==> src/rtl/calc2_port_responder.sv <==
// calc2 single-port responder: two-cycle tagged requests, a 2-stage add/sub pipe,
// an iterative shifter behind a small queue, and a merged response FIFO.
module calc2_port_responder #(
  parameter int SHQ_DEPTH = 4,
  parameter int RSP_DEPTH = 8
) (
  input  logic        c_clk,
  input  logic        reset,
  input  logic [3:0]  req_cmd_in,
  input  logic [31:0] req_data_in,
  input  logic [1:0]  req_tag_in,
  output logic [1:0]  out_resp,
  output logic [31:0] out_data,
  output logic [1:0]  out_tag,
  output logic        busy
);

  localparam int SHQ_AW = $clog2(SHQ_DEPTH);
  localparam int RSP_AW = $clog2(RSP_DEPTH);

  localparam logic [3:0] CMD_ADD = 4'd1;
  localparam logic [3:0] CMD_SUB = 4'd2;
  localparam logic [3:0] CMD_SHL = 4'd5;
  localparam logic [3:0] CMD_SHR = 4'd6;

  localparam logic [1:0] RESP_OK  = 2'd1;
  localparam logic [1:0] RESP_ERR = 2'd2;

  typedef enum logic {S_IDLE, S_OP2} fe_state_t;

  typedef logic [SHQ_AW-1:0] shq_ptr_t;
  typedef logic [SHQ_AW:0]   shq_cnt_t;
  typedef logic [RSP_AW-1:0] rsp_ptr_t;
  typedef logic [RSP_AW:0]   rsp_cnt_t;

  localparam shq_cnt_t SHQ_FULL = shq_cnt_t'(SHQ_DEPTH);

  typedef struct packed {
    logic        is_left;
    logic [31:0] val;
    logic [4:0]  amt;
    logic [1:0]  tag;
  } shq_entry_t;

  typedef struct packed {
    logic [1:0]  resp;
    logic [31:0] data;
    logic [1:0]  tag;
  } rsp_entry_t;

  // ---------------- front-end FSM ----------------
  fe_state_t   state, state_nxt;
  logic        lat_en, dispatch;
  logic [3:0]  lat_cmd;
  logic [31:0] lat_op1;
  logic [1:0]  lat_tag;

  // NOTE: sequential state uses non-blocking assignments so every register samples pre-edge values.
  always_ff @(posedge c_clk or negedge reset) begin
    if (!reset) state <= S_IDLE;
    else        state <= state_nxt;
  end

  // NOTE: every always_comb output gets a default first, so no path can infer a latch.
  always_comb begin
    state_nxt = state;
    case (state)
      S_IDLE: if (req_cmd_in != 4'd0) state_nxt = S_OP2;
      S_OP2:  state_nxt = S_IDLE;
      default: state_nxt = S_IDLE;
    endcase
  end

  always_comb begin
    lat_en   = 1'b0;
    dispatch = 1'b0;
    case (state)
      S_IDLE: lat_en   = (req_cmd_in != 4'd0);
      S_OP2:  dispatch = 1'b1;
      default: ;
    endcase
  end

  always_ff @(posedge c_clk or negedge reset) begin
    if (!reset) begin
      lat_cmd <= '0;
      lat_op1 <= '0;
      lat_tag <= '0;
    end else if (lat_en) begin
      lat_cmd <= req_cmd_in;
      lat_op1 <= req_data_in;
      lat_tag <= req_tag_in;
    end
  end

  // ---------------- dispatch ----------------
  shq_cnt_t shq_count;
  logic     is_shift, shq_push, pipe_push;

  assign is_shift  = (lat_cmd == CMD_SHL) || (lat_cmd == CMD_SHR);
  assign shq_push  = dispatch && is_shift && (shq_count != SHQ_FULL);
  assign pipe_push = dispatch && !shq_push;

  // ---------------- add/sub pipe ----------------
  logic        s1_valid, s1_rej;
  logic [3:0]  s1_cmd;
  logic [31:0] s1_op1, s1_op2;
  logic [1:0]  s1_tag;
  logic [1:0]  s1_resp;
  logic [31:0] s1_data;
  logic [32:0] s1_sum;
  logic        s2_valid;
  rsp_entry_t  s2_ent;

  always_ff @(posedge c_clk or negedge reset) begin
    if (!reset) begin
      s1_valid <= 1'b0;
      s1_rej   <= 1'b0;
      s1_cmd   <= '0;
      s1_op1   <= '0;
      s1_op2   <= '0;
      s1_tag   <= '0;
    end else begin
      s1_valid <= pipe_push;
      if (pipe_push) begin
        s1_rej <= is_shift;  // shift that found the queue full
        s1_cmd <= lat_cmd;
        s1_op1 <= lat_op1;
        s1_op2 <= req_data_in;
        s1_tag <= lat_tag;
      end
    end
  end

  assign s1_sum = {1'b0, s1_op1} + {1'b0, s1_op2};

  always_comb begin
    s1_resp = RESP_ERR;
    s1_data = '0;
    if (!s1_rej) begin
      case (s1_cmd)
        CMD_ADD: if (!s1_sum[32]) begin
          s1_resp = RESP_OK;
          s1_data = s1_sum[31:0];
        end
        CMD_SUB: if (s1_op2 <= s1_op1) begin
          s1_resp = RESP_OK;
          s1_data = s1_op1 - s1_op2;
        end
        default: ;
      endcase
    end
  end

  always_ff @(posedge c_clk or negedge reset) begin
    if (!reset) begin
      s2_valid <= 1'b0;
      s2_ent   <= '0;
    end else begin
      s2_valid <= s1_valid;
      if (s1_valid) s2_ent <= '{resp: s1_resp, data: s1_data, tag: s1_tag};
    end
  end

  // ---------------- shift queue ----------------
  // The executing entry stays at the head until its result is pushed, so it counts toward full.
  shq_entry_t shq_mem [SHQ_DEPTH];
  shq_ptr_t   shq_wr, shq_rd;
  shq_entry_t shq_head;
  logic       shq_pop;

  // NOTE: queue storage is not reset; pointers and counts alone define which entries are live.
  always_ff @(posedge c_clk) begin
    if (shq_push)
      shq_mem[shq_wr] <= '{is_left: (lat_cmd == CMD_SHL), val: lat_op1,
                          amt: req_data_in[4:0], tag: lat_tag};
  end

  always_ff @(posedge c_clk or negedge reset) begin
    if (!reset) begin
      shq_wr    <= '0;
      shq_rd    <= '0;
      shq_count <= '0;
    end else begin
      if (shq_push) shq_wr <= shq_wr + shq_ptr_t'(1);
      if (shq_pop)  shq_rd <= shq_rd + shq_ptr_t'(1);
      shq_count <= shq_count + shq_cnt_t'(shq_push) - shq_cnt_t'(shq_pop);
    end
  end

  assign shq_head = shq_mem[shq_rd];

  // ---------------- iterative shifter ----------------
  logic        sh_active, sh_is_left, sh_nop;
  logic [31:0] sh_val;
  logic [4:0]  sh_cnt;
  logic [1:0]  sh_tag;
  logic        push_a, push_s;

  always_ff @(posedge c_clk or negedge reset) begin
    if (!reset) begin
      sh_active  <= 1'b0;
      sh_is_left <= 1'b0;
      sh_nop     <= 1'b0;
      sh_val     <= '0;
      sh_cnt     <= '0;
      sh_tag     <= '0;
    end else if (!sh_active) begin
      if (shq_count != '0) begin
        sh_active  <= 1'b1;
        sh_is_left <= shq_head.is_left;
        sh_val     <= shq_head.val;
        sh_tag     <= shq_head.tag;
        // An amount of 0 still spends one cycle, just without moving the value.
        sh_nop     <= (shq_head.amt == '0);
        sh_cnt     <= (shq_head.amt == '0) ? 5'd1 : shq_head.amt;
      end
    end else if (sh_cnt != '0) begin
      sh_cnt <= sh_cnt - 5'd1;
      if (!sh_nop) sh_val <= sh_is_left ? {sh_val[30:0], 1'b0} : {1'b0, sh_val[31:1]};
    end else begin
      sh_active <= 1'b0;
    end
  end

  assign push_a  = s2_valid;
  assign push_s  = sh_active && (sh_cnt == '0);
  assign shq_pop = push_s;

  // ---------------- response FIFO ----------------
  rsp_entry_t rsp_mem [RSP_DEPTH];
  rsp_ptr_t   rsp_wr, rsp_rd, rsp_wr_s;
  rsp_cnt_t   rsp_count;
  logic       rsp_pop;

  // Same-cycle pushes: the add-pipe entry takes the lower slot and is answered first.
  assign rsp_wr_s = rsp_wr + rsp_ptr_t'(push_a);
  assign rsp_pop  = (rsp_count != '0);

  always_ff @(posedge c_clk) begin
    if (push_a) rsp_mem[rsp_wr] <= s2_ent;
    if (push_s) rsp_mem[rsp_wr_s] <= '{resp: RESP_OK, data: sh_val, tag: sh_tag};
  end

  always_ff @(posedge c_clk or negedge reset) begin
    if (!reset) begin
      rsp_wr    <= '0;
      rsp_rd    <= '0;
      rsp_count <= '0;
    end else begin
      rsp_wr    <= rsp_wr + rsp_ptr_t'(push_a) + rsp_ptr_t'(push_s);
      if (rsp_pop) rsp_rd <= rsp_rd + rsp_ptr_t'(1);
      rsp_count <= rsp_count + rsp_cnt_t'(push_a) + rsp_cnt_t'(push_s) - rsp_cnt_t'(rsp_pop);
    end
  end

  always_ff @(posedge c_clk or negedge reset) begin
    if (!reset) begin
      out_resp <= '0;
      out_data <= '0;
      out_tag  <= '0;
    end else if (rsp_pop) begin
      out_resp <= rsp_mem[rsp_rd].resp;
      out_data <= rsp_mem[rsp_rd].data;
      out_tag  <= rsp_mem[rsp_rd].tag;
    end else begin
      out_resp <= '0;
      out_data <= '0;
      out_tag  <= '0;
    end
  end

  assign busy = (state != S_IDLE) | s1_valid | s2_valid | (shq_count != '0)
              | sh_active | (rsp_count != '0);

endmodule

==> config.mk <==
export PLATFORM = asap7
export DESIGN_NAME = calc2_port_responder
export DESIGN_NICKNAME = d
export VERILOG_FILES = /design/src/rtl/calc2_port_responder.sv
export SDC_FILE = /design/constraint.sdc
export NUM_CORES = 1
export LEC_CHECK = 0
export ABC_CLOCK_PERIOD_IN_PS = 470
export BUFFER_PORTS_ARGS = -buffer_cell BUFx2_ASAP7_75t_R
export CORE_MARGIN = 1
export CORE_UTILIZATION = 50
export CORNER = TC
export CTS_CLUSTER_SIZE = 16
export DETAILED_ROUTE_END_ITERATION = 10
export PLACE_DENSITY_LB_ADDON = 0.1
export SYNTH_ARGS = -nofsm -noshare
export SYNTH_HDL_FRONTEND = slang
export SYNTH_SLANG_ARGS = --single-unit
==> constraint.sdc <==
# times in ps, capacitances in fF
create_clock -name c_clk -period 470 [get_ports c_clk]
set_clock_uncertainty 20 [all_clocks]
set_input_delay 141 -clock c_clk [delete_from_list [all_inputs] [get_ports c_clk]]
set_output_delay 141 -clock c_clk [all_outputs]
set_load 10 [all_outputs]
### Yosys cells after proc, flatten, opt, wreduce, memory -nomap -nowiden

Memories as Yosys holds them, arrays and structs flattened.
Index checks and enable logic that the tools add are counted.

| word-level totals | value |
|---|---|
| bits in registers | 243 |
| latch bits | 0 |
| bits in writable memories | 448 |
| ROM bits | 0 |
| input bits | 40 |
| memories | 2 |

| cells by class | value |
|---|---|
| add/sub/neg operators | 13 |
| $mul | 0 |
| div/mod/pow operators | 0 |
| magnitude comparators | 1 |
| equal/unequal tests | 7 |
| shift-type cells | 0 |
| mux-type cells | 33 |
| bitwise logic cells | 7 |
| reductions and logical operators | 16 |

Memory list:

| name | words | bits a word | rd ports | clocked after Yosys merged registers in | wr ports | line | RTL |
|---|---|---|---|---|---|---|---|
| rsp_mem | 8 | 36 | 1 | 0 | 2 | 231 | `rsp_entry_t rsp_mem [RSP_DEPTH];` |
| shq_mem | 4 | 40 | 1 | 0 | 1 | 167 | `shq_entry_t shq_mem [SHQ_DEPTH];` |

Operators by type and width:

| cell | count |
|---|---|
| two-way mux 32 bit | 9 |
| case mux 32 bit (2 select lines) | 1 |
| adder 32 x 32 -> 33 bit | 1 |
| less-or-equal comparator 32 bit | 1 |
| subtractor 32 bit | 1 |
| two-way mux 5 bit | 4 |
| two-way mux 1 bit | 12 |
| logical NOT 5 bit | 2 |
| two-way mux 2 bit | 5 |
| adder 3 x 1 -> 3 bit | 3 |
| adder 4 x 1 -> 4 bit | 2 |
| == test 4 x 3 -> 1 bit, second input constant | 2 |
| nonzero test 4 bit | 2 |
| OR 1 bit | 5 |
| nonzero test 5 bit | 1 |
| subtractor 5 x 1 -> 5 bit, second input constant | 1 |
| adder 2 x 1 -> 2 bit, second input constant | 2 |
| == test 4 x 1 -> 1 bit, second input constant | 1 |
| == test 4 x 2 -> 1 bit, second input constant | 1 |
| logical AND 1 bit | 4 |
| case mux 2 bit (2 select lines) | 1 |
| AND reduction 2 bit | 2 |
| subtractor 4 x 1 -> 4 bit | 1 |
| adder 3 x 1 -> 3 bit, second input constant | 1 |
| other kinds (11) | 12 |

### Depth between registers and ports, before layout

Gate-level depths: netlist (run 1).

| depth | value |
|---|---|
| word-level depth | 6 |
| depth in mapped cells | 15 |
| depth with buffers taken out | 13 |

### Least setup slack after synthesis (run 1)

No wires, ideal clock.

| timing path | value |
|---|---|
| kind | reg-to-reg |
| from | register s1_op2[1] |
| to | register s2_ent[6] (netlist name) |
| setup time | 8.4 ps |
| arrival | 493.3 ps |
| required time | 441.6 ps |
| path slack | -51.7 ps |
| stages on the path, launching flop included | 16 |
| path buffers | 2 |
| clock period less this slack | 521.7 ps |
| path through | DFFASRHQNx1 BUFx2 INVx1 FAx1 MAJx2 MAJx2 OR3x1 AND2x4 OA21x2 OA21x2 OR4x1 BUFx6f AND2x4 AO221x1 OA211x2 AO21x2 |

| between the ends | value |
|---|---|
| longest elaborated chain between the ends | 4 |
| elaborated cells on any way between the ends | 7 |

RTL lines:

| element | line | RTL |
|---|---|---|
| start, declared | 107 | `logic [31:0] s1_op1, s1_op2;` |
| start signal, assigned | 129 | `s1_op2 <= req_data_in;` |
| subtractor 32 bit, or another cell as far along | 148 | `s1_data = s1_op1 - s1_op2;` |
| two-way mux 32 bit (on tied branches) | 146, 142 |  |
| case mux 32 bit (2 select lines) (*) | 141 | `case (s1_cmd)` |
| two-way mux 32 bit (*) | 140 | `if (!s1_rej) begin` |
| end signal, assigned | 161 | `if (s1_valid) s2_ent <= '{resp: s1_resp, data: s1_data, tag: s1_tag};` |
| end, declared | 113 | `rsp_entry_t s2_ent;` |

Every way passes the cells marked *; elsewhere a longest branch is shown, timed or not.
A chain may end at the register's enable or synchronous reset.

### Final worst setup path (run 1)

| timing path | value |
|---|---|
| from | register s1_op1[1] |
| to | register s2_ent[4] (netlist name) |

| between the ends | value |
|---|---|
| longest elaborated chain between the ends | 4 |
| elaborated cells on any way between the ends | 7 |

RTL lines:

| element | line | RTL |
|---|---|---|
| start, declared | 107 |  |
| start signal, assigned | 128 | `s1_op1 <= lat_op1;` |
| subtractor 32 bit, or another cell as far along | 148 |  |
| two-way mux 32 bit (on tied branches) | 146, 142 |  |
| case mux 32 bit (2 select lines) (*) | 141 |  |
| two-way mux 32 bit (*) | 140 |  |

Marks and branches as above.

==> flow_summary.html, run 1 <==
<table>
<tr><th>Metric</th><th>Value</th></tr>
<tr><th colspan="2">Status</th></tr>
<tr><td>Result of the run</td><td>finished with violations</td></tr>
<tr><td>Violations in the final reports</td><td>negative setup slack</td></tr>
<tr><th colspan="2">Synthesis</th></tr>
<tr><td>Adder-cell area share of the yosys netlist</td><td>0.01346</td></tr>
<tr><td>Dominant combinational cell family by area after synthesis</td><td>compound AO/OA/AOI/OAI gates</td></tr>
<tr><td>Post-Synthesis Cell Area</td><td>542.5 µm²</td></tr>
<tr><td>Ranking of synthesized cells by instance count</td><td>448 x DFFHQNx1, 380 x BUFx2, 365 x INVx1, 363 x NAND2x1, 333 x OAI21x1</td></tr>
<tr><td>Register area share after synthesis</td><td>0.4106</td></tr>
<tr><td>Top-area cell type share of the netlist area</td><td>0.2408</td></tr>
<tr><td>Number of warnings issued by yosys</td><td>1</td></tr>
<tr><td>Synth Area per Inst</td><td>0.1368 µm²</td></tr>
<tr><td>Commonest register cell after synthesis</td><td>DFFHQNx1</td></tr>
<tr><td>Simple-gate share of the synthesized area</td><td>0.1536</td></tr>
<tr><td>Largest cells by area after synthesis</td><td>DFFHQNx1 24%, DFFASRHQNx1 17%, OA22x2 7.3%</td></tr>
<tr><td>Most common cell in the synthesized netlist</td><td>DFFHQNx1</td></tr>
<tr><td>Complex-gate fraction of the synthesized area</td><td>0.3115</td></tr>
<tr><td>Flip-flop and latch count after synthesis</td><td>691</td></tr>
<tr><td>Number of library cell types mapped by synthesis</td><td>45</td></tr>
<tr><td>Area share of xor/xnor cells in the synthesized design</td><td>0.02843</td></tr>
<tr><td>Fraction of registers with async set or reset after synthesis</td><td>0.3517</td></tr>
<tr><td>Synth area leader</td><td>DFFHQNx1</td></tr>
<tr><td>Post-synthesis instance total</td><td>3967</td></tr>
<tr><th colspan="2">STA</th></tr>
<tr><td>Unrepaired setup endpoints after global routing</td><td>yes</td></tr>
<tr><td>Transition time of the tightest slew-check pin</td><td>250.6 ps</td></tr>
<tr><td>Worst setup slack after layout</td><td>-9.061 ps</td></tr>
<tr><td>Tcrit/Tclk final</td><td>1.019</td></tr>
<tr><td>Aggregate negative setup slack</td><td>-57.98 ps</td></tr>
<tr><td>Final Critical Period</td><td>479.1 ps</td></tr>
<tr><td>Count of final setup violators</td><td>10</td></tr>
<tr><td>Achievable clock frequency</td><td>2.087 GHz</td></tr>
<tr><td>Worst rel slew slack</td><td>0.2168</td></tr>
<tr><td>Final number of hold-violating endpoints</td><td>0</td></tr>
<tr><td>Max-slew violation count</td><td>0</td></tr>
<tr><th colspan="2">Route</th></tr>
<tr><td>Avg Vias per Cell</td><td>8.315</td></tr>
<tr><td>DRC marker count from the first detailed-route iteration</td><td>1177</td></tr>
<tr><td>Routed length on M2</td><td>5412 µm</td></tr>
<tr><td>M3 WL post-DR</td><td>6356 µm</td></tr>
<tr><td>Post-DR wirelength/cell</td><td>2.894 µm</td></tr>
<tr><td>WL M4</td><td>995 µm</td></tr>
<tr><td>Number of iterations in the first detailed-routing pass</td><td>4</td></tr>
<tr><td>Final antenna-violating net count</td><td>0</td></tr>
<tr><td>Via count</td><td>37217</td></tr>
<tr><td>Post-route DRC</td><td>0</td></tr>
<tr><td>Wire length after detailed routing</td><td>12950 µm</td></tr>
<tr><th colspan="2">Die</th></tr>
<tr><td>Width of the die</td><td>34.94 µm</td></tr>
<tr><td>Die span in y</td><td>34.94 µm</td></tr>
<tr><td>Die area</td><td>0.001221 mm²</td></tr>
<tr><td>Initial core utilization</td><td>0.5049</td></tr>
<tr><td>Core Footprint</td><td>0.001074 mm²</td></tr>
<tr><td>I/O pins</td><td>77</td></tr>
<tr><td>Row Count</td><td>121</td></tr>
<tr><th colspan="2">Pwr</th></tr>
<tr><td>Leak Pwr</td><td>478.5 nW</td></tr>
<tr><td>Overall power</td><td>10.50 mW</td></tr>
<tr><td>Maximum vdd drop</td><td>10040 µV</td></tr>
<tr><td>Power density over cell area</td><td>18190 mW/mm²</td></tr>
<tr><th colspan="2">Setup path</th></tr>
<tr><td>Dominant delay contributor by cell family on the critical path</td><td>simple AND/OR/NAND/NOR gates</td></tr>
<tr><td>Cells traversed along the worst timing path</td><td>INVx2 &gt; FAx1 &gt; MAJx2 &gt; MAJx2 &gt; OR3x1 &gt; AND2x4 &gt; OA21x2 &gt; OA21x2 &gt; OR4x1 &gt; BUFx3 &gt; NAND2x2 &gt; BUFx3 &gt; OAI21x1 &gt; AO32x1</td></tr>
<tr><td>Worst EP required</td><td>544 ps</td></tr>
<tr><td>CP Launch Type</td><td>flop</td></tr>
<tr><td>Max FO, Critical Path</td><td>8</td></tr>
<tr><td>Library cell contributing the largest single delay on the critical path</td><td>DFFASRHQNx1</td></tr>
<tr><td>Crit path largest cell delay</td><td>65 ps</td></tr>
<tr><td>Number of buffer and inverter instances along the worst setup path</td><td>3</td></tr>
<tr><td>Worst Reg2Reg Path Length in Cells</td><td>14</td></tr>
<tr><td>Kind of end point of the critical path</td><td>flop</td></tr>
<tr><td>Crit. path cell count</td><td>14</td></tr>
<tr><td>CP Class</td><td>reg -&gt; reg</td></tr>
<tr><td>Data arrival, critical path</td><td>553 ps</td></tr>
<tr><th colspan="2">GRT</th></tr>
<tr><td>First-pass GRT wire length</td><td>18930 µm</td></tr>
<tr><td>Vias in the first global route</td><td>31304</td></tr>
<tr><td>Pin count of the biggest net entering global routing</td><td>75</td></tr>
<tr><td>Remaining global-route overflow</td><td>0</td></tr>
<tr><td>Total Routing Usage GR</td><td>0.1238</td></tr>
<tr><th colspan="2">Clocking</th></tr>
<tr><td>Number of buffers inserted during clock tree synthesis</td><td>49</td></tr>
<tr><td>Insertion delay to the later sink of the worst-skew pair</td><td>107 ps</td></tr>
<tr><td>Maximum buffer depth of the clock tree</td><td>3</td></tr>
<tr><td>Root Driver</td><td>BUFx8</td></tr>
<tr><td>CTS clock-pin slew for the worst setup and hold paths</td><td>15 ps</td></tr>
<tr><td>CTS tree</td><td>done</td></tr>
<tr><td>Sink count of the clock tree</td><td>691</td></tr>
<tr><td>H-tree depth</td><td>2</td></tr>
<tr><th colspan="2">Final layout</th></tr>
<tr><td>Count of filler cells inserted in the layout</td><td>5817</td></tr>
<tr><td>Diodes inserted</td><td>0</td></tr>
<tr><td>Sequential standard cell area</td><td>222.8 µm²</td></tr>
<tr><td>Layout Cells excl Fill</td><td>4476</td></tr>
<tr><td>Post-route standard cell area excluding fillers</td><td>577.0 µm²</td></tr>
<tr><td>Share of final-layout standard cells stronger than drive strength 1</td><td>0.3532</td></tr>
<tr><td>Layout Area Growth over Synthesis</td><td>6.369%</td></tr>
<tr><td>Area used by multi-input combinational logic</td><td>275.4 µm²</td></tr>
<tr><td>Net count of the finished layout</td><td>4182</td></tr>
<tr><th colspan="2">Job</th></tr>
<tr><td>Count of max-cap constraint violations</td><td>0</td></tr>
<tr><th colspan="2">Place</th></tr>
<tr><td>Post-placement cell area</td><td>555.9 µm²</td></tr>
<tr><td>Half-perimeter wire length of the detailed placement result</td><td>8630 µm</td></tr>
<tr><td>Gp weighted congestion</td><td>0.6161</td></tr>
<tr><td>Port buffer count</td><td>76</td></tr>
<tr><td>Post-placement cell count</td><td>4366</td></tr>
<tr><th colspan="2">Min path</th></tr>
<tr><td>Path category of the worst min-delay check</td><td>in -&gt; async</td></tr>
</table>
-- flip-flops by register name, summed over array words and instances, names as in the netlist, 4 cells and up --
signal	count
lat_cmd	4
lat_op1	32
out_data	32
rsp_count	4
rsp_mem	288
s1_cmd	4
s1_op1	32
s1_op2	32
s2_ent	36
sh_cnt	5
sh_val	32
shq_mem	160
-- layer usage --
layer,track usage,vias up
M1,-,13672
M2,0.3152,21521
M3,0.2537,1848
M4,0.01872,174
M5,0.01595,2
M6,0,0
M7,0,-
-- timing repair --
item                                    CTS  global route
resized for setup                         9             5
hold endpoints to repair                  0             0
pin swaps                                11             8
cloned                                    0             0
setup buffers                            16             9
endpoints found under the setup margin   27            39
hold buffers                              0             0
-- per-stage QoR --
step | setup slack, ps | hold slack, ps | utilization
after floorplan | -42.32 | 30.06 | -
after global placement | -9.911 | 31.01 | 0.5174
after detailed placement | -15.40 | 31.57 | 0.5174
after CTS | -8.331 | 13.06 | 0.5363
after global routing | -21.59 | 14.95 | 0.5371
final | -9.061 | 21.77 | 0.5371
-- placed cells by master (no fill, tap or decap), drive strengths merged, types with 51 or more instances in the layout --
master	netlist	final
AND2	183	183
AND3	66	66
AO21	189	189
AOI21	123	123
BUF	388	349
DFFASRHQN	243	243
DFFHQN	448	448
INV	366	368
MAJ	51	51
NAND2	364	364
NOR2	111	111
OA21	153	153
OA211	277	277
OA22	273	273
OAI21	333	333
OR2	72	72
OR3	117	117
TIEHI	1	243
XNOR2	67	67
-- worst paths after layout --
check	startpoint	end	slack, ps
min in group c_clk	rsp_mem[1][18]$_DFFE_PP_	rsp_mem[1][18]$_DFFE_PP_	31
max in group asynchronous	reset	shq_rd[0]$_DFFE_PN0P_	280
setup / recovery	s1_op1[1]$_DFFE_PN0P_	s2_ent[4]$_DFFE_PN0P_	-9
setup reg to reg	s1_op1[1]$_DFFE_PN0P_	s2_ent[4]$_DFFE_PN0P_	-9
hold / removal	reset	out_data[27]$_DFF_PN0_	22
hold reg to reg	rsp_mem[1][18]$_DFFE_PP_	rsp_mem[1][18]$_DFFE_PP_	31
-- cell families after synthesis --
logic type / count (synthesis)
XOR/XNOR: 96
AO/OA/AOI/OAI: 1428
adder cells (fa/ha/maj): 54
other: 1
flip-flops: 691
buffers and inverters: 754
AND/OR/NAND/NOR: 943
-- report_power, final --
part | internal [mW] | total, mW | switching, mW | leakage, nW
logic | 2.55 | 5.20 | 2.64 | 307
clock network | 0.773 | 1.42 | 0.649 | 27.3
registers | 3.06 | 3.88 | 0.816 | 144
-- layout make-up --
class | count | area share
Tap cell | 303 | 0.01531
Timing Repair Buffer | 267 | 0.04300
Tie cell | 243 | 0.01842
Clock buffer | 82 | 0.03100
Inverter | 366 | 0.02794
Clock inverter | 3 | 0.0009854
Multi-Input combinational cell | 2521 | 0.4773
Sequential cell | 691 | 0.3860
No activity file was read; power rests on OpenSTA's default activity.
==> run 2, diff against run 1 <==
--- a/config.mk
+++ b/config.mk
@@ -13,6 +13,8 @@
 export CTS_CLUSTER_SIZE = 16
 export DETAILED_ROUTE_END_ITERATION = 10
 export PLACE_DENSITY_LB_ADDON = 0.1
+export SETUP_SLACK_MARGIN = 30.0
+export SKIP_CTS_REPAIR_TIMING = 1
 export SYNTH_ARGS = -nofsm -noshare
 export SYNTH_HDL_FRONTEND = slang
 export SYNTH_SLANG_ARGS = --single-unit
==> run 2 against run 1 <==
- the run still ends with negative setup slack unresolved
- combinational power barely moved
- die area did not move
- worst hold slack got worse by 1.2 ps
==> flow_summary.html, run 2 (synthesis results as in run 1) <==
<table>
<tr><th>Metric</th><th>Value</th></tr>
<tr><th colspan="2">Status</th></tr>
<tr><td>Violations in the final reports</td><td>negative setup slack</td></tr>
<tr><td>Result of the run</td><td>finished with violations</td></tr>
<tr><th colspan="2">Route</th></tr>
<tr><td>Number of iterations in the first detailed-routing pass</td><td>6 (+2)</td></tr>
<tr><td>Avg Vias per Cell</td><td>8.296 (-0.23%)</td></tr>
<tr><td>Via count</td><td>37057 (-0.43%)</td></tr>
<tr><td>Post-route DRC</td><td>0 (unchanged)</td></tr>
<tr><td>Final antenna-violating net count</td><td>0 (unchanged)</td></tr>
<tr><td>Wire length after detailed routing</td><td>12950 µm (about the same)</td></tr>
<tr><td>Post-DR wirelength/cell</td><td>2.899 µm (+0.17%)</td></tr>
<tr><td>DRC marker count from the first detailed-route iteration</td><td>929 (-21%)</td></tr>
<tr><th colspan="2">GRT</th></tr>
<tr><td>Remaining global-route overflow</td><td>0 (unchanged)</td></tr>
<tr><td>First-pass GRT wire length</td><td>18980 µm (+0.27%)</td></tr>
<tr><td>Vias in the first global route</td><td>31375 (+0.23%)</td></tr>
<tr><td>Pin count of the biggest net entering global routing</td><td>117 (+56%)</td></tr>
<tr><td>Total Routing Usage GR</td><td>0.1237 (about the same)</td></tr>
<tr><th colspan="2">Die</th></tr>
<tr><td>Width of the die</td><td>34.94 µm (unchanged)</td></tr>
<tr><td>Die span in y</td><td>34.94 µm (unchanged)</td></tr>
<tr><td>Core Footprint</td><td>0.001074 mm² (unchanged)</td></tr>
<tr><td>I/O pins</td><td>77 (unchanged)</td></tr>
<tr><td>Die area</td><td>0.001221 mm² (unchanged)</td></tr>
<tr><td>Initial core utilization</td><td>0.5049 (unchanged)</td></tr>
<tr><td>Row Count</td><td>121 (unchanged)</td></tr>
<tr><th colspan="2">Final layout</th></tr>
<tr><td>Final core area utilization</td><td>0.5364 (-0.0007190)</td></tr>
<tr><td>Post-route standard cell area excluding fillers</td><td>576.3 µm² (-0.13%)</td></tr>
<tr><td>Top flop regs</td><td>rsp_mem x288, shq_mem x160, s2_ent x36</td></tr>
<tr><td>Net count of the finished layout</td><td>4175 (-0.17%)</td></tr>
<tr><td>Commonest cells after routing, fill and taps aside</td><td>448 x DFFHQNx1, 363 x NAND2x1, 361 x INVx1</td></tr>
<tr><td>Layout Cells excl Fill</td><td>4467 (-0.20%)</td></tr>
<tr><td>Biggest register</td><td>rsp_mem</td></tr>
<tr><td>Diodes inserted</td><td>0 (unchanged)</td></tr>
<tr><td>Flip-flop count of the largest register, all copies and words added</td><td>288 (unchanged)</td></tr>
<tr><td>Share of final-layout standard cells stronger than drive strength 1</td><td>0.3516 (-0.001638)</td></tr>
<tr><td>Most common library cell in the layout ignoring fill and taps</td><td>DFFHQNx1</td></tr>
<tr><td>Layout Area Growth over Synthesis</td><td>6.227%</td></tr>
<tr><th colspan="2">STA</th></tr>
<tr><td>Unrepaired setup endpoints after global routing</td><td>yes</td></tr>
<tr><td>Count of final setup violators</td><td>14 (+4)</td></tr>
<tr><td>Fin Hold WS</td><td>20.61 ps (-1.155 ps)</td></tr>
<tr><td>Final number of hold-violating endpoints</td><td>0 (unchanged)</td></tr>
<tr><td>Worst rel slew slack</td><td>0.1296 (-0.08724)</td></tr>
<tr><td>Final Critical Period</td><td>478.9 ps (-0.1746 ps)</td></tr>
<tr><td>Achievable clock frequency</td><td>2.088 GHz (about the same)</td></tr>
<tr><td>Tcrit/Tclk final</td><td>1.019 (about the same)</td></tr>
<tr><td>Max-slew violation count</td><td>0 (unchanged)</td></tr>
<tr><td>Worst setup slack after layout</td><td>-8.886 ps (+0.1746 ps)</td></tr>
<tr><td>Aggregate negative setup slack</td><td>-48.34 ps (+9.632 ps)</td></tr>
<tr><td>Transition time of the tightest slew-check pin</td><td>278.5 ps (+27.92 ps)</td></tr>
<tr><th colspan="2">Setup path</th></tr>
<tr><td>Max FO, Critical Path</td><td>8 (unchanged)</td></tr>
<tr><td>Number of buffer and inverter instances along the worst setup path</td><td>0 (-3)</td></tr>
<tr><td>CP Class</td><td>reg -&gt; reg</td></tr>
<tr><td>Library cell contributing the largest single delay on the critical path</td><td>DFFASRHQNx1</td></tr>
<tr><td>Cells traversed along the worst timing path</td><td>NOR2x1 &gt; FAx1 &gt; MAJx2 &gt; MAJx2 &gt; OR3x1 &gt; AND2x4 &gt; OA21x2 &gt; OA21x2 &gt; OR4x1 &gt; AND2x4 &gt; AO221x1 &gt; OA211x2 &gt; AO21x2</td></tr>
<tr><td>Worst EP required</td><td>545 ps (about the same)</td></tr>
<tr><td>Kind of end point of the critical path</td><td>flop</td></tr>
<tr><td>CP Launch Type</td><td>flop</td></tr>
<tr><td>Dominant delay contributor by cell family on the critical path</td><td>simple AND/OR/NAND/NOR gates</td></tr>
<tr><td>Crit path largest cell delay</td><td>64 ps (about the same)</td></tr>
<tr><td>Data arrival, critical path</td><td>554 ps (about the same)</td></tr>
<tr><th colspan="2">Min path</th></tr>
<tr><td>Path category of the worst min-delay check</td><td>in -&gt; async</td></tr>
<tr><th colspan="2">Pwr</th></tr>
<tr><td>Leak Pwr</td><td>477.1 nW (-0.31%)</td></tr>
<tr><td>Combinational cell fraction of total power</td><td>0.496 (about the same)</td></tr>
<tr><td>Power density over cell area</td><td>18240 mW/mm² (+0.26%)</td></tr>
<tr><td>Total net switching power</td><td>4.111 mW (about the same)</td></tr>
<tr><td>Maximum vdd drop</td><td>9405 µV (-6.3%)</td></tr>
<tr><td>Switching portion of total power</td><td>0.3911 (about the same)</td></tr>
<tr><td>Internal Dissipation</td><td>6.400 mW (+0.18%)</td></tr>
<tr><td>Clock power share</td><td>0.134 (about the same)</td></tr>
<tr><td>Sequential power share</td><td>0.369 (about the same)</td></tr>
<tr><th colspan="2">Clocking</th></tr>
<tr><td>Insertion delay to the later sink of the worst-skew pair</td><td>107 ps (about the same)</td></tr>
<tr><td>Number of buffers inserted during clock tree synthesis</td><td>49 (unchanged)</td></tr>
<tr><td>CTS clock-pin slew for the worst setup and hold paths</td><td>16 ps (about the same)</td></tr>
<tr><td>Root Driver</td><td>BUFx8</td></tr>
<tr><td>Maximum buffer depth of the clock tree</td><td>3 (unchanged)</td></tr>
<tr><td>H-tree depth</td><td>2 (unchanged)</td></tr>
<tr><td>CTS tree</td><td>done</td></tr>
<tr><td>Sink count of the clock tree</td><td>691 (unchanged)</td></tr>
<tr><th colspan="2">Place</th></tr>
<tr><td>Post-placement cell area</td><td>555.1 µm² (-0.15%)</td></tr>
<tr><td>Gp weighted congestion</td><td>0.6281 (+1.9%)</td></tr>
<tr><td>Port buffer count</td><td>76 (unchanged)</td></tr>
<tr><td>Post-placement cell count</td><td>4359 (-0.16%)</td></tr>
<tr><td>Half-perimeter wire length of the detailed placement result</td><td>8629 µm (about the same)</td></tr>
<tr><th colspan="2">Job</th></tr>
<tr><td>Count of max-cap constraint violations</td><td>0 (unchanged)</td></tr>
</table>
## run 2: cell count changes in the layout (fill, tap and decap cells not counted), sizes merged
cell / previous run / this run
BUF: 349 / 339
OA21: 153 / 154
## run 2: area by class of cell
type / instances / area, µm²
fill: 5737 / 498.1
multi-input combinational: 2522 / 275.5
sequential: 691 / 222.8
timing repair buffer: 259 / 24.06
clock buffer: 80 / 17.79
inverter: 366 / 16.13
tie: 243 / 10.63
tap: 303 / 8.835
clock inverter: 3 / 0.5686
## run 2: metrics by stage
step	power, mW	worst slack [ps]
3_5_place_dp	9.026	0.4095
4_1_cts	10.41	-60.35
6_report	10.51	-8.886
2_1_floorplan	8.288	-42.32
5_1_grt	10.85	-20.74
3_3_place_gp	9.004	2.271
## run 2: final timing paths
path	cells past startpoint	slack, ps	to	from
max	13	-9	s2_ent[6]$_DFFE_PN0P_	s1_op2[0]$_DFFE_PN0P_
min	1	21	lat_op1[25]$_DFFE_PN0P_	reset
max reg2reg	13	-9	s2_ent[6]$_DFFE_PN0P_	s1_op2[0]$_DFFE_PN0P_
min reg2reg	1	31	rsp_mem[5][8]$_DFFE_PP_	rsp_mem[5][8]$_DFFE_PP_
max in group asynchronous	2	288	rsp_wr[0]$_DFF_PN0_	reset
min in group c_clk	1	31	rsp_mem[5][8]$_DFFE_PP_	rsp_mem[5][8]$_DFFE_PP_
## run 2: per-layer routing
metal / GRT usage / wire length (µm) / part of all wire / up-vias
M4: 0.02118 / 1010 / 0.078 / 158
M1: - / - / - / 13658
M3: 0.2529 / 6401 / 0.49 / 1847
M5: 0.01501 / 183 / 0.014 / 2
M2: 0.3140 / 5354 / 0.41 / 21390
M7: 0 / 1 / 0.000077 / -
M6: 0 / 0 / 0 / 2
## run 2: power groups by stage
stage | combinational (mW) | clock, mW | sequential [mW]
6_report | 5.22 | 1.41 | 3.88
3_3_place_gp | 5.08 | 0 | 3.92
3_5_place_dp | 5.10 | 0 | 3.93
2_1_floorplan | 4.69 | 0 | 3.60
4_1_cts | 5.10 | 1.42 | 3.88
5_1_grt | 5.43 | 1.48 | 3.93
==> run 3, diff against run 2 <==
--- a/config.mk
+++ b/config.mk
@@ -7,6 +7,7 @@
 export LEC_CHECK = 0
 export ABC_CLOCK_PERIOD_IN_PS = 470
 export BUFFER_PORTS_ARGS = -buffer_cell BUFx2_ASAP7_75t_R
+export CORE_ASPECT_RATIO = 2
 export CORE_MARGIN = 1
 export CORE_UTILIZATION = 50
 export CORNER = TC
@@ -15,6 +16,7 @@
 export PLACE_DENSITY_LB_ADDON = 0.1
 export SETUP_SLACK_MARGIN = 30.0
 export SKIP_CTS_REPAIR_TIMING = 1
+export SLEW_MARGIN = 20
 export SYNTH_ARGS = -nofsm -noshare
 export SYNTH_HDL_FRONTEND = slang
 export SYNTH_SLANG_ARGS = --single-unit
==> run 3 against run 2 <==
- the flow still finishes with violations (negative setup slack)
- final cell count grew 1.4%
- die area grew 0.65%
- worst setup slack lost 2.7 ps
- register-to-register slack lost 3 ps
- sequential cell count is the same
- sequential share of layout area shrank 0.62 points
- clock power grew 23%
- non-clock buffer count grew 16
- via count shrank 0.93%
- core utilization grew 0.67 points
==> flow_summary.html, run 3 (synthesis results as in run 1) <==
<table>
<tr><th>Metric</th><th>Value</th></tr>
<tr><th colspan="2">Route</th></tr>
<tr><td>Via count</td><td>36713 (-0.93%)</td></tr>
<tr><td>Avg Vias per Cell</td><td>8.106 (-2.3%)</td></tr>
<tr><td>Final antenna-violating net count</td><td>0 (unchanged)</td></tr>
<tr><td>Wire length after detailed routing</td><td>13090 µm (+1.0%)</td></tr>
<tr><td>DRC marker count from the first detailed-route iteration</td><td>795 (-14%)</td></tr>
<tr><td>Number of iterations in the first detailed-routing pass</td><td>7 (+1)</td></tr>
<tr><td>Post-DR wirelength/cell</td><td>2.889 µm (-0.34%)</td></tr>
<tr><td>Post-route DRC</td><td>0 (unchanged)</td></tr>
<tr><th colspan="2">STA</th></tr>
<tr><td>Fin Hold WS</td><td>31.30 ps (+10.68 ps)</td></tr>
<tr><td>Worst rel slew slack</td><td>0.08441 (-0.04519)</td></tr>
<tr><td>Worst setup slack after layout</td><td>-11.54 ps (-2.655 ps)</td></tr>
<tr><td>Max-slew violation count</td><td>0 (unchanged)</td></tr>
<tr><td>Transition time of the tightest slew-check pin</td><td>293.0 ps (+14.46 ps)</td></tr>
<tr><td>Achievable clock frequency</td><td>2.077 GHz (-0.55%)</td></tr>
<tr><td>Tcrit/Tclk final</td><td>1.025 (+0.005649)</td></tr>
<tr><td>Final Critical Period</td><td>481.5 ps (+2.655 ps)</td></tr>
<tr><td>Unrepaired setup endpoints after global routing</td><td>yes</td></tr>
<tr><td>Count of final setup violators</td><td>22 (+8)</td></tr>
<tr><td>Final number of hold-violating endpoints</td><td>0 (unchanged)</td></tr>
<tr><th colspan="2">Clocking</th></tr>
<tr><td>Maximum buffer depth of the clock tree</td><td>3 (unchanged)</td></tr>
<tr><td>Insertion delay to the later sink of the worst-skew pair</td><td>94 ps (-13 ps)</td></tr>
<tr><td>H-tree depth</td><td>2 (unchanged)</td></tr>
<tr><td>Number of buffers inserted during clock tree synthesis</td><td>49 (unchanged)</td></tr>
<tr><td>CTS tree</td><td>done</td></tr>
<tr><td>CTS clock-pin slew for the worst setup and hold paths</td><td>14 ps (about the same)</td></tr>
<tr><td>Sink count of the clock tree</td><td>691 (unchanged)</td></tr>
<tr><td>Root Driver</td><td>BUFx16f</td></tr>
<tr><th colspan="2">Setup path</th></tr>
<tr><td>Worst EP required</td><td>529 ps (-16 ps)</td></tr>
<tr><td>Data arrival, critical path</td><td>541 ps (-13 ps)</td></tr>
<tr><td>Max FO, Critical Path</td><td>11 (+3)</td></tr>
<tr><td>CP Class</td><td>reg -&gt; reg</td></tr>
<tr><td>CP Launch Type</td><td>flop</td></tr>
<tr><td>Kind of end point of the critical path</td><td>flop</td></tr>
<tr><th colspan="2">Final layout</th></tr>
<tr><td>Flip-flop count of the largest register, all copies and words added</td><td>288 (unchanged)</td></tr>
<tr><td>Share of final-layout standard cells stronger than drive strength 1</td><td>0.3546 (+0.003015)</td></tr>
<tr><td>Net count of the finished layout</td><td>4191 (+0.38%)</td></tr>
<tr><td>Diodes inserted</td><td>0 (unchanged)</td></tr>
<tr><td>Layout Cells excl Fill</td><td>4529 (+1.4%)</td></tr>
<tr><td>Biggest register</td><td>rsp_mem</td></tr>
<tr><td>Top flop regs</td><td>rsp_mem x288, shq_mem x160, s2_ent x36</td></tr>
<tr><td>Most common library cell in the layout ignoring fill and taps</td><td>DFFHQNx1</td></tr>
<tr><td>Layout Area Growth over Synthesis</td><td>7.958%</td></tr>
<tr><td>Commonest cells after routing, fill and taps aside</td><td>448 x DFFHQNx1, 363 x NAND2x1, 361 x INVx1</td></tr>
<tr><th colspan="2">Die</th></tr>
<tr><td>Die span in y</td><td>48.58 µm (+39%)</td></tr>
<tr><td>Core Footprint</td><td>0.001078 mm² (+0.37%)</td></tr>
<tr><td>Width of the die</td><td>25.29 µm (-28%)</td></tr>
<tr><td>Initial core utilization</td><td>0.5031 (-0.001850)</td></tr>
<tr><td>I/O pins</td><td>77 (unchanged)</td></tr>
<tr><td>Die area</td><td>0.001229 mm² (+0.65%)</td></tr>
<tr><td>Row Count</td><td>172 (+42%)</td></tr>
<tr><th colspan="2">Place</th></tr>
<tr><td>Half-perimeter wire length of the detailed placement result</td><td>8979 µm (+4.0%)</td></tr>
<tr><td>Gp weighted congestion</td><td>0.6065 (-3.4%)</td></tr>
<tr><td>Port buffer count</td><td>76 (unchanged)</td></tr>
<tr><td>Post-placement cell count</td><td>4431 (+1.7%)</td></tr>
<tr><td>Place WS</td><td>-6.879 ps (-7.289 ps)</td></tr>
<tr><th colspan="2">Pwr</th></tr>
<tr><td>Power density over cell area</td><td>18520 mW/mm² (+1.5%)</td></tr>
<tr><td>Clock power share</td><td>0.160 (+0.026)</td></tr>
<tr><td>Internal Dissipation</td><td>6.725 mW (+5.1%)</td></tr>
<tr><td>Switching portion of total power</td><td>0.3799 (-0.01123)</td></tr>
<tr><td>Total net switching power</td><td>4.120 mW (+0.22%)</td></tr>
<tr><td>Sequential power share</td><td>0.357 (-0.012)</td></tr>
<tr><td>Leak Pwr</td><td>492.2 nW (+3.2%)</td></tr>
<tr><td>Maximum vdd drop</td><td>6920 µV (-26%)</td></tr>
<tr><td>Combinational cell fraction of total power</td><td>0.482 (-0.014)</td></tr>
<tr><th colspan="2">GRT</th></tr>
<tr><td>Pin count of the biggest net entering global routing</td><td>129 (+10%)</td></tr>
<tr><td>Total Routing Usage GR</td><td>0.1254 (+0.001682)</td></tr>
<tr><td>Vias in the first global route</td><td>32544 (+3.7%)</td></tr>
<tr><td>First-pass GRT wire length</td><td>19380 µm (+2.1%)</td></tr>
<tr><td>Remaining global-route overflow</td><td>0 (unchanged)</td></tr>
<tr><th colspan="2">Status</th></tr>
<tr><td>Violations in the final reports</td><td>negative setup slack</td></tr>
<tr><td>Result of the run</td><td>finished with violations</td></tr>
<tr><th colspan="2">Min path</th></tr>
<tr><td>Path category of the worst min-delay check</td><td>reg -&gt; reg</td></tr>
<tr><th colspan="2">Job</th></tr>
<tr><td>Count of max-cap constraint violations</td><td>0 (unchanged)</td></tr>
</table>
==> run 3: changes by cell type in the layout (fill, tap and decap cells not counted), sizes merged <==
| cell | previous run | this run |
|---|---|---|
| BUF | 339 | 360 |
==> run 3: layer usage <==
metal | vias to the layer above | part of all wire | global-route usage | routed length [µm]
M6 | 0 | 0 | 0 | 0
M7 | - | 0 | 0 | 0
M3 | 1675 | 0.56 | 0.2955 | 7332
M4 | 137 | 0.063 | 0.01657 | 830
M2 | 21204 | 0.36 | 0.2722 | 4709
M5 | 2 | 0.016 | 0.01693 | 213
M1 | 13695 | - | - | -
==> run 3: power groups by stage <==
stage               Sequential, mW  Clock (mW)  Combinational, mW
finish                        3.88        1.74               5.23
global route                  3.93        1.80               5.45
CTS                           3.87        1.75               5.17
detailed placement            3.93           0               5.16
global placement              3.91           0               5.14
floorplan                     3.60           0               4.69
==> run 3: worst paths after layout <==
kind,from,endpoint,slack [ps],depth (start not counted)
setup / recovery,s1_op2[0]$_DFFE_PN0P_,s2_ent[25]$_DFFE_PN0P_,-12,13
hold reg to reg,rsp_mem[3][20]$_DFFE_PP_,rsp_mem[3][20]$_DFFE_PP_,31,1
setup reg to reg,s1_op2[0]$_DFFE_PN0P_,s2_ent[25]$_DFFE_PN0P_,-12,13
max in group asynchronous,reset,s1_op1[5]$_DFFE_PN0P_,255,2
hold / removal,rsp_mem[3][20]$_DFFE_PP_,rsp_mem[3][20]$_DFFE_PP_,31,1
min in group asynchronous,reset,out_data[25]$_DFF_PN0_,39,1
==> run 3: worst max-delay path, stage by stage, from the launching register on <==
cell and delay (ps):
DFFASRHQNx1 64, NOR2x1 21, FAx1 24, MAJx2 33, MAJx2 30, OR3x1 36
AND2x4 24, OA21x2 25, OA21x2 27, OR4x1 44, AND2x4 29, BUFx3 29
AO221x1 32, AO32x1 29
==> run 3: cell type report <==
class                   instances  area [µm²]
flip-flops and latches        691       222.8
clock buffers                  85       23.52
well taps                     344       10.03
fillers                      5608       492.7
multi-input cells            2522       275.6
clock inverters                 3      0.6415
inverters                     366       16.11
repair buffers                275       26.42
tie cells                     243       10.63
==> run 3: stage by stage <==
stage,utilization,TNS [ps],power [mW],area (µm²)
finish,0.5431,-115.5,10.85,585.7
global route,0.5431,-356.2,11.19,585.7
CTS,0.5413,-120.5,10.80,583.7
floorplan,-,-700.8,8.288,553.1
detailed placement,0.5189,-31.35,9.091,559.5
global placement,0.5189,-8.168,9.056,559.5
